===== src/rtl/mem_arb_pkg.sv =====
// Shared types and sizing constants for the unified-memory port arbiter.
//   state_e : sequencer state (IDLE, RD_WAIT)
//   owner_e : requester that owns the port / won the last grant (OWN_I, OWN_D)
//   MEM_LAT_MAX, CNT_W : largest supported read latency and latency counter width
package mem_arb_pkg;

  localparam int unsigned MEM_LAT_MAX = 7;
  localparam int unsigned CNT_W       = $clog2(MEM_LAT_MAX + 1);

  typedef enum logic [0:0] {
    IDLE    = 1'b0,
    RD_WAIT = 1'b1
  } state_e;

  typedef enum logic [0:0] {
    OWN_I = 1'b0,
    OWN_D = 1'b1
  } owner_e;

endpackage


===== src/rtl/mem_arb_pick.sv =====
// Combinational winner selection between the fetch and data requesters.
// Ports:
//   i_req, d_req : pending requests
//   last_win     : requester that won the most recent grant
//   any_req_c    : at least one request pending
//   win_c        : selected requester (meaningful only when any_req_c=1)
// Build option: MEM_PORT_ARB_RR_EN selects round-robin on ties; otherwise
// data always beats instruction.
module mem_arb_pick
  import mem_arb_pkg::*;
(
  input  logic   i_req,
  input  logic   d_req,
  input  owner_e last_win,
  output logic   any_req_c,
  output owner_e win_c
);

  assign any_req_c = i_req | d_req;

`ifdef MEM_PORT_ARB_RR_EN
  // On a tie the requester that did not win last time goes first.
  always_comb begin
    win_c = OWN_I;
    if (d_req && i_req) begin
      win_c = (last_win == OWN_D) ? OWN_I : OWN_D;
    end else if (d_req) begin
      win_c = OWN_D;
    end
  end
`else
  logic unused_last_win;
  assign unused_last_win = (last_win == OWN_D);

  assign win_c = d_req ? OWN_D : OWN_I;
`endif

endmodule


===== src/rtl/mem_port_arbiter.sv =====
// Shares the single-ported unified memory between instruction fetch and data
// load/store. Grants are combinational in IDLE; stores finish in the grant
// cycle, reads wait MEM_LAT cycles and return data with a one-cycle rvalid.
// Ports:
//   clk, reset (async, active-low)
//   i_req/i_addr -> i_gnt, i_rvalid, i_rdata        : fetch side
//   d_req/d_we/d_addr/d_wdata/d_be -> d_gnt, d_rvalid, d_rdata : data side
//   mem_en/mem_we/mem_addr/mem_wdata/mem_be -> memory, mem_rdata <- memory
// Build option: MEM_PORT_ARB_RR_EN enables round-robin tie-breaking.
module mem_port_arbiter
  import mem_arb_pkg::*;
#(
  parameter int unsigned ADDR_W  = 32,
  parameter int unsigned DATA_W  = 64,
  parameter int unsigned MEM_LAT = 1
) (
  input  logic                clk,
  input  logic                reset,
  input  logic                i_req,
  input  logic [ADDR_W-1:0]   i_addr,
  output logic                i_gnt,
  output logic                i_rvalid,
  output logic [DATA_W-1:0]   i_rdata,
  input  logic                d_req,
  input  logic                d_we,
  input  logic [ADDR_W-1:0]   d_addr,
  input  logic [DATA_W-1:0]   d_wdata,
  input  logic [DATA_W/8-1:0] d_be,
  output logic                d_gnt,
  output logic                d_rvalid,
  output logic [DATA_W-1:0]   d_rdata,
  output logic                mem_en,
  output logic                mem_we,
  output logic [ADDR_W-1:0]   mem_addr,
  output logic [DATA_W-1:0]   mem_wdata,
  output logic [DATA_W/8-1:0] mem_be,
  input  logic [DATA_W-1:0]   mem_rdata
);

  state_e             state_q, state_d;
  owner_e             owner_q, owner_d;
  owner_e             last_win_q, last_win_d;
  logic [CNT_W-1:0]   cnt_q, cnt_d;
  logic [DATA_W-1:0]  i_rdata_q, d_rdata_q;

  logic               any_req_c;
  owner_e             win_c;
  logic               rd_done_c;

  mem_arb_pick u_pick (
    .i_req     (i_req),
    .d_req     (d_req),
    .last_win  (last_win_q),
    .any_req_c (any_req_c),
    .win_c     (win_c)
  );

  assign rd_done_c = (state_q == RD_WAIT) && (cnt_q == CNT_W'(MEM_LAT));

  // Next state, grant/port mux and read return.
  always_comb begin
    state_d    = state_q;
    owner_d    = owner_q;
    last_win_d = last_win_q;
    cnt_d      = cnt_q;
    i_gnt      = 1'b0;
    d_gnt      = 1'b0;
    i_rvalid   = 1'b0;
    d_rvalid   = 1'b0;
    i_rdata    = i_rdata_q;
    d_rdata    = d_rdata_q;
    mem_en     = 1'b0;
    mem_we     = 1'b0;
    mem_addr   = '0;
    mem_wdata  = '0;
    mem_be     = '0;

    case (state_q)
      IDLE: begin
        // Reset gating keeps grants low while reset is held.
        if (reset && any_req_c) begin
          mem_en     = 1'b1;
          last_win_d = win_c;
          if (win_c == OWN_D) begin
            d_gnt     = 1'b1;
            mem_we    = d_we;
            mem_addr  = d_addr;
            mem_wdata = d_wdata;
            mem_be    = d_be;
          end else begin
            i_gnt    = 1'b1;
            mem_addr = i_addr;
            mem_be   = '1;
          end
          // Everything except a store waits for read data.
          if (!((win_c == OWN_D) && d_we)) begin
            state_d = RD_WAIT;
            owner_d = win_c;
            cnt_d   = CNT_W'(1);
          end
        end
      end
      RD_WAIT: begin
        if (rd_done_c) begin
          if (owner_q == OWN_D) begin
            d_rvalid = 1'b1;
            d_rdata  = mem_rdata;
          end else begin
            i_rvalid = 1'b1;
            i_rdata  = mem_rdata;
          end
          state_d = IDLE;
          cnt_d   = '0;
        end else begin
          cnt_d = cnt_q + CNT_W'(1);
        end
      end
      default: state_d = IDLE;
    endcase
  end

  // State, latency counter, and rdata hold registers.
  always_ff @(posedge clk or negedge reset) begin
    if (!reset) begin
      state_q    <= IDLE;
      owner_q    <= OWN_I;
      last_win_q <= OWN_I;
      cnt_q      <= '0;
      i_rdata_q  <= '0;
      d_rdata_q  <= '0;
    end else begin
      state_q    <= state_d;
      owner_q    <= owner_d;
      last_win_q <= last_win_d;
      cnt_q      <= cnt_d;
      i_rdata_q  <= i_rdata;
      d_rdata_q  <= d_rdata;
    end
  end

endmodule


===== config.mk =====
export PLATFORM = asap7
export DESIGN_NAME = mem_port_arbiter
export DESIGN_NICKNAME = d
export VERILOG_FILES = /design/src/rtl/mem_arb_pkg.sv /design/src/rtl/mem_arb_pick.sv /design/src/rtl/mem_port_arbiter.sv
export SDC_FILE = /design/constraint.sdc
export NUM_CORES = 1
export LEC_CHECK = 0
export BUFFER_PORTS_ARGS = -buffer_cell BUFx4_ASAP7_75t_R
export CAP_MARGIN = 20
export CORE_MARGIN = 1
export CORE_UTILIZATION = 45
export CORNER = BC
export DETAILED_ROUTE_END_ITERATION = 16
export PLACE_DENSITY_LB_ADDON = 0.05
export SLEW_MARGIN = 40
export SYNTH_ARGS = -nofsm -noshare
export SYNTH_HDL_FRONTEND = slang
export SYNTH_SLANG_ARGS = --single-unit

===== constraint.sdc =====
# times in ps, capacitances in fF
create_clock -name clk -period 210 [get_ports clk]
set_input_delay 10.5 -clock clk [delete_from_list [all_inputs] [get_ports clk]]
set_output_delay 10.5 -clock clk [all_outputs]
set_load 1 [all_outputs]

# Yosys cells after proc, flatten, opt, wreduce, memory -nomap -nowiden
# Cells that the tools add are included.
# op_classes
add_sub_neg	1
eq_ne	3
n_mux	41
bitwise	3
n_reduce_logical	5
# ops
cell	n
$mux 64	9
$mux 32	3
$mux 8	3
$mux 1	21
$mux 3	3
$pmux 3 s2	1
$ne 2x2->1 const B	2
$add 3x1->3 const B	1
$eq 3x1->1 const B	1
$logic_and 1x1->1	3
$reduce_and 3->1	1
$not 1->1	2
$pmux 1 s2	1
$reduce_and 2->1	1
$or 1x1->1	1
# word_totals
ff_bits	133
output_inout_bits	238
elab_cells	58

# Logic depth before layout (Yosys ltp)
# Gate-level depths: netlist (run 1).
# depth
word_depth	5
ltp_mapped	6

# Modules after synthesis
# A second synthesis (run 1) with hierarchy kept.
# hier_totals
hier_cells	804
hier_area_um2	108.825
# by_module_without_submodules
module	n_inst	cells_each	area_each_um2	seq_area_each_um2
mem_port_arbiter	1	802	108.577	50.797
mem_arb_pick	1	2	0.248	0.000

# Worst setup path after synthesis (run 1)
# No wires, ideal clock.
# synth_timing
path_kind	register to register
from	register cnt_q[0]
to	register d_rdata_q[54]
arrival_time_ps	163.3
slack_ps	31.8
path_stages_with_launch	6
path_buffers	2
cell_sequence	DFFASRHQNx1 -> OR5x1 -> BUFx3 -> BUFx6f -> NAND2x1 -> OA21x2
# synth_via
elab_chain_cells	4
# synth_rtl
element	line	source
start, declared	mem_port_arbiter.sv:43	logic [CNT_W-1:0] cnt_q, cnt_d;
start signal, assigned	mem_port_arbiter.sv:135	cnt_q <= cnt_d;
$eq 3x1->1	mem_port_arbiter.sv:58	assign rd_done_c = (state_q == RD_WAIT) && (cnt_q == CNT_W'(MEM_LAT));
$logic_and 1x1->1	mem_port_arbiter.sv:58	
$mux 64	mem_port_arbiter.sv:104	if (rd_done_c) begin
$mux 64	mem_port_arbiter.sv:78	case (state_q)
net d_rdata[54]	mem_port_arbiter.sv:31	output logic [DATA_W-1:0] d_rdata,
end signal, assigned	mem_port_arbiter.sv:137	d_rdata_q <= d_rdata;
end, declared	mem_port_arbiter.sv:44	logic [DATA_W-1:0] i_rdata_q, d_rdata_q;
# The timed path passes the listed nets, and every way through them passes these cells.
# A chain may end at the register's enable or synchronous reset.

# Worst setup path after layout (run 1)
# layout_timing
from	register cnt_q[1]
to	output port i_rdata[5]
# layout_via
elab_chain_cells	4
# layout_rtl
element	line	source
$eq 3x1->1	mem_port_arbiter.sv:58	
$logic_and 1x1->1	mem_port_arbiter.sv:58	
$mux 64	mem_port_arbiter.sv:104	
$mux 64	mem_port_arbiter.sv:78	
end, declared	mem_port_arbiter.sv:23	output logic [DATA_W-1:0] i_rdata,
# Every way passes these cells.

==> impl_metrics.json, run 1 <==
{
  "htreeDepth": 4,
  "clock-root-buffer": "BUFx4",
  "min_period_over_period": 1.30,
  "whs_ps": 2.69,
  "timing.max_cap.violations": 0,
  "cts_buffers": 17,
  "reg2reg_slack_ps": -13,
  "setup.worst_path.start_class": "flip-flop",
  "grt_usage": 0.157,
  "final_common_cell": "BUFx4",
  "p_clk_frac": 0.119,
  "intPower_w": 0.00589,
  "critical_path_class": "flip-flop to output port",
  "cts_tree": "done",
  "nets": 1739,
  "crit_fanout": 9,
  "placed_cell_area_um2": 150,
  "ant_nets": 0,
  "switching_share": 0.325,
  "dr.pass1.iters": 4,
  "p_switching_w": 0.00283,
  "seq_area_frac_synth": 0.521,
  "vias_per_cell": 6.79,
  "globalRouteOverflowTotal": 0,
  "final_cell_mix": "BUFx4 (289), BUFx2 (262), BUFx6f (165)",
  "hold_violations": 0,
  "r2r_cells": 8,
  "num_rows": 54,
  "ios": 443,
  "cellPowerDensity_nw_per_um2": 43600,
  "die_w_um": 16.7,
  "setup_slack_ps": -62.8,
  "final_cell_area_um2": 200,
  "place_congestion": 0.647,
  "end_kind": "output port",
  "first_global_vias": 9603,
  "dpl.cell_count": 1289,
  "cts_sinks": 133,
  "fin_skew_ps": 5.34,
  "violations": "negative setup slack",
  "run_status": "finished with violations",
  "wl_um": 4790,
  "seq_power_share": 0.234,
  "ys_ff_latch": 133,
  "num_antenna_cells": 0,
  "synthCells": 637,
  "period_needed_ps": 273,
  "stdcell_count": 1654,
  "die_h_um": 16.7,
  "grt_pass1_wl_um": 5420,
  "clkSlewWorstSetupHoldPaths_ps": 11,
  "drc": 0,
  "rsz0062_at_grt": "yes",
  "vdd_drop_max_mv": 17.7,
  "critPathRequiredTime_ps": 200,
  "tightest_slew_ps": 64.8,
  "grt_max_degree": 134,
  "design.die.area_um2": 278,
  "max_freq_mhz": 3670,
  "drive_above_1_share": 0.734,
  "maxSlewViolCount": 0,
  "slew-limit-headroom": 0.797,
  "fillers": 522,
  "yosys_warnings": 1,
  "syn-cell-area_um2": 96.8,
  "reg2reg_to": "i_rdata_q[35]",
  "synth_cell_types": 21,
  "p_leak_nw": 147,
  "coreArea_um2": 213,
  "syn2layout_area_growth_pct": 107,
  "initial_core_util": 0.454,
  "postSynthAreaPerCell_um2": 0.152,
  "critical_path_arrival_ps": 262,
  "clk_latency_ps": 62,
  "r2r-start": "cnt_q[1]",
  "wl_per_cell_um": 2.89,
  "setup_viol": 250,
  "hold_path.class": "input pin to async pin",
  "p_total_w": 0.00873,
  "clock_path_buffers": 2,
  "combPwrFrac": 0.647,
  "portBuffers": 442,
  "vias": 11225,
  "dp_hpwl_um": 2370,
  "drt_iter0_markers": 240
}
power by group through the flow:
stage / Clock [W] / Sequential (W) / Combinational [W]
after floorplan: 0 / 0.00197 / 0.00208
after global placement: 0 / 0.00198 / 0.00377
after detailed placement: 0 / 0.00199 / 0.00379
after CTS: 0.00102 / 0.00198 / 0.00471
after global routing: 0.00106 / 0.00205 / 0.00576
final: 0.00104 / 0.00204 / 0.00565
how the worst max path moves through the flow:
stage,from,end,slack (ps),depth (start not counted)
after CTS,cnt_q[1],d_rdata[30],-52,7
after detailed placement,cnt_q[2],d_rdata[43],6,6
after global placement,cnt_q[2],d_rdata[18],7,6
after floorplan,cnt_q[0],d_rdata_q[54],32,5
after global routing,owner_q,i_rdata[63],-71,7
final,cnt_q[1],i_rdata[5],-63,7
cell families (layout without fill, tap and decap cells):
kind of cell / after synthesis / count (layout) / synth area share
and+or+nand+nor: 270 / 271 / 0.245
AOI/OAI and AO/OA: 177 / 177 / 0.183
DFF: 133 / 133 / 0.521
buffers and inverters: 55 / 831 / 0.0495
other: 1 / 133 / 0.000452
xor gates and xnor gates: 1 / 1 / 0.00166
layer usage:
layer  GRT usage  routed length (µm)  vias up
M5        0.0659                 366        0
M6             0                   0        0
M1             -                   -     3719
M7             0                   0        -
M3         0.325                2460     1302
M4         0.103                 750      325
M2         0.277                1210     5879
cell type report:
class / count / area (µm²) / area share
clock buffer: 22 / 4.37 / 0.0219
clock inverter: 9 / 0.787 / 0.00393
inverter: 7 / 0.365 / 0.00182
multi-input combinational: 449 / 48.6 / 0.243
sequential: 133 / 50.4 / 0.252
tap: 108 / 3.15 / 0.0157
tie: 133 / 5.82 / 0.0291
timing repair buffer: 793 / 86.6 / 0.433
worst max-delay path, cell delays in order (launching register included):
cell         delay, ps
DFFASRHQNx1         46
INVx2                9
OR5x2               53
BUFx6f              22
BUFx10              20
NAND2x1              9
OA21x2              18
BUFx4               18
Yosys cell counts:
cell	number	area, µm²
AO21x1	32	2.80
TIEHIx1	1	0.0437
OA211x2	2	0.233
DFFASRHQNx1	133	50.4
OR5x1	2	0.233
OR4x1	2	0.204
BUFx2	21	1.53
AOI21x1	1	0.117
NOR2x1	2	0.175
INVx2	1	0.0583
BUFx3	17	1.49
INVx1	6	0.262
XNOR2x2	1	0.160
OA21x2	140	14.3
OR2x2	1	0.0875
BUFx6f	10	1.46
NAND2x1	131	11.5
OAI21x1	1	0.117
OAI22x1	1	0.146
AND3x1	1	0.0875
AND2x2	131	11.5
registers in the layout (all words and copies together), names as in the netlist:
signal     count
owner_q        1
d_rdata_q     64
i_rdata_q     64
state_q        1
cnt_q          3
timing repair:
item | in CTS | in global routing
setup buffers | 12 | 25
gates cloned | 14 | 22
endpoints found under the setup margin | 238 | 260
pin swaps | 31 | 102
hold buffers | 258 | 2
hold endpoints to repair | 173 | 14
gates resized for setup | 96 | 411
through the flow:
stage / setup TNS [ps] / worst slack [ps] / utilization
2_1_floorplan: 0 / 31.8 / -
3_3_place_gp: 0 / 7.19 / 0.701
3_5_place_dp: 0 / 6.41 / 0.701
4_1_cts: -8724 / -52.2 / 0.847
5_1_grt: -11857 / -71.2 / 0.938
6_report: -10497 / -62.8 / 0.938
Note: power is estimated with default switching activity, not from simulation.
==> run 2, diff against run 1 <==
Settings changed: RECOVER_POWER set to 25.
==> run 2 against run 1 <==
Net effect:
- the run still ends with negative setup slack unresolved
- clock-buffer cell count unchanged
- first-iteration DRC count up 0.42%
- wire length about the same
- total power about the same
- combinational power about the same
- non-clock buffer count unchanged
- final area down 0.16%
- hold slack better by 2.9 ps
- flip-flop and latch count unchanged
- register-to-register slack about the same
- global-route usage unchanged
- clock skew down 0.11 ps
- largest cell class unchanged
- largest power group unchanged
==> impl_metrics.json, run 2 (synthesis gave the netlist of run 1 again) <==
{
  "run_status": "finished with violations",
  "violations": "negative setup slack",
  "multi_input_area_um2": 48.6,
  "largest_registers": "d_rdata_q x64, i_rdata_q x64, cnt_q x3",
  "reg2reg_to": "i_rdata_q[35]",
  "critical_path_class": "flip-flop to output port",
  "grt_pass1_wl_um": 5420,
  "setup.worst_path.start_class": "flip-flop",
  "r2r_cells": 8,
  "portBuffers": 442,
  "crit_fanout": 9,
  "coreArea_um2": 213,
  "setup_slack_ps": -62.6,
  "num_rows": 54,
  "drive_above_1_share": 0.734,
  "dp_slack_ps": 6.41,
  "cts_sinks": 133,
  "vdd_drop_max_mv": 17.6,
  "reg2reg_slack_ps": -12,
  "ios": 443,
  "cts_tree": "done",
  "rsz0062_at_grt": "yes",
  "maxSlewViolCount": 0,
  "critPathRequiredTime_ps": 200,
  "setup_viol": 249,
  "routed.top_layer": "M5",
  "first_global_vias": 9603,
  "max_freq_mhz": 3670,
  "htreeDepth": 4,
  "nets": 1739,
  "dpl.cell_count": 1289,
  "initial_core_util": 0.454,
  "wl_um": 4790,
  "clock-root-buffer": "BUFx4",
  "dr.pass1.iters": 4,
  "wl_per_cell_um": 2.90,
  "endpoint": "i_rdata[5]",
  "fin_skew_ps": 5.24,
  "dr_wl_m3_um": 2460,
  "vias": 11213,
  "dp_hpwl_um": 2370,
  "p_leak_nw": 147,
  "clk_latency_ps": 62,
  "cts_buffers": 17,
  "hold_path.class": "input pin to flip-flop",
  "clock_path_buffers": 2,
  "ant_nets": 0,
  "drc": 0,
  "slew-limit-headroom": 0.346,
  "cellPowerDensity_nw_per_um2": 43700,
  "critical_path_arrival_ps": 262,
  "globalRouteOverflowTotal": 0,
  "fillers": 527,
  "period_needed_ps": 273,
  "regArea_um2": 50.4,
  "timing.max_cap.violations": 0,
  "syn2layout_area_growth_pct": 106,
  "grt_max_degree": 134,
  "hp-start": "mem_rdata[41]",
  "final_common_cell": "BUFx4",
  "num_antenna_cells": 0,
  "clkSlewWorstSetupHoldPaths_ps": 13,
  "hold_violations": 0,
  "place_congestion": 0.647,
  "cp-startpoint": "owner_q",
  "stdcell_count": 1654,
  "min_period_over_period": 1.30,
  "design.die.area_um2": 278,
  "die_h_um": 16.7,
  "grt_usage": 0.157,
  "end_kind": "output port",
  "r2r-start": "owner_q",
  "tightest_slew_ps": 209,
  "m2Wirelength_um": 1210,
  "p_total_w": 0.00873,
  "drt_iter0_markers": 241,
  "route.m4.wl_um": 759,
  "die_w_um": 16.7,
  "vias_per_cell": 6.78,
  "final_cell_mix": "BUFx4 (289), BUFx2 (264), BUFx6f (164)"
}
-- run 2: worst max-delay path, stage by stage (launching register included) --
cell	delay (ps)
DFFASRHQNx1	49
INVx1	12
OR5x2	47
BUFx6f	22
BUFx10	20
NAND2x1	9
OA21x2	18
BUFx4	18
-- run 2: stage by stage --
stage               setup TNS [ps]  instance area (µm²)  utilization  hold slack (ps)
global route                -11857                  200        0.936             3.47
global placement                 0                  150        0.701             33.9
finish                      -10487                  200        0.936             5.56
floorplan                        0                  103            -            -6.40
CTS                          -8724                  181        0.847             3.61
detailed placement               0                  150        0.701             34.0
-- run 2: layer usage --
| metal | up-vias | track usage |
|---|---|---|
| M1 | 3719 | - |
| M2 | 5878 | 0.277 |
| M3 | 1294 | 0.325 |
| M4 | 322 | 0.103 |
| M5 | 0 | 0.0659 |
| M6 | 0 | 0 |
| M7 | - | 0 |
-- run 2: repair_timing --
item                                   in CTS  in global routing
gates resized for setup                    96                411
pin swaps                                  31                102
gates cloned                               14                 22
endpoints found under the hold margin     173                 14
setup buffers                              12                 25
hold buffers                              258                  2
setup endpoints to repair                 238                260
-- run 2: area by class of cell --
class,instances,area share
tap,108,0.0158
tie,133,0.0291
clock buffer,22,0.0219
clock inverter,9,0.00394
sequential,133,0.252
inverter,7,0.00182
timing repair buffer,793,0.432
multi-input combinational,449,0.243
-- run 2: worst min path at each step --
stage                          endpoint  slack, ps  depth (start not counted)
after floorplan                cnt_q[0]         -6                          0
after global placement    d_rdata_q[41]         34                          2
after detailed placement  i_rdata_q[24]         34                          2
after CTS                 i_rdata_q[50]          4                          5
after global routing      i_rdata_q[20]          3                          5
final                     i_rdata_q[41]          6                          5
-- run 2: where the power goes --
part           internal [W]  switching, W  total [W]  leakage [nW]
clock              0.000609      0.000429    0.00104          4.75
sequential          0.00174      0.000298    0.00204          16.2
combinational       0.00354       0.00211    0.00565           126
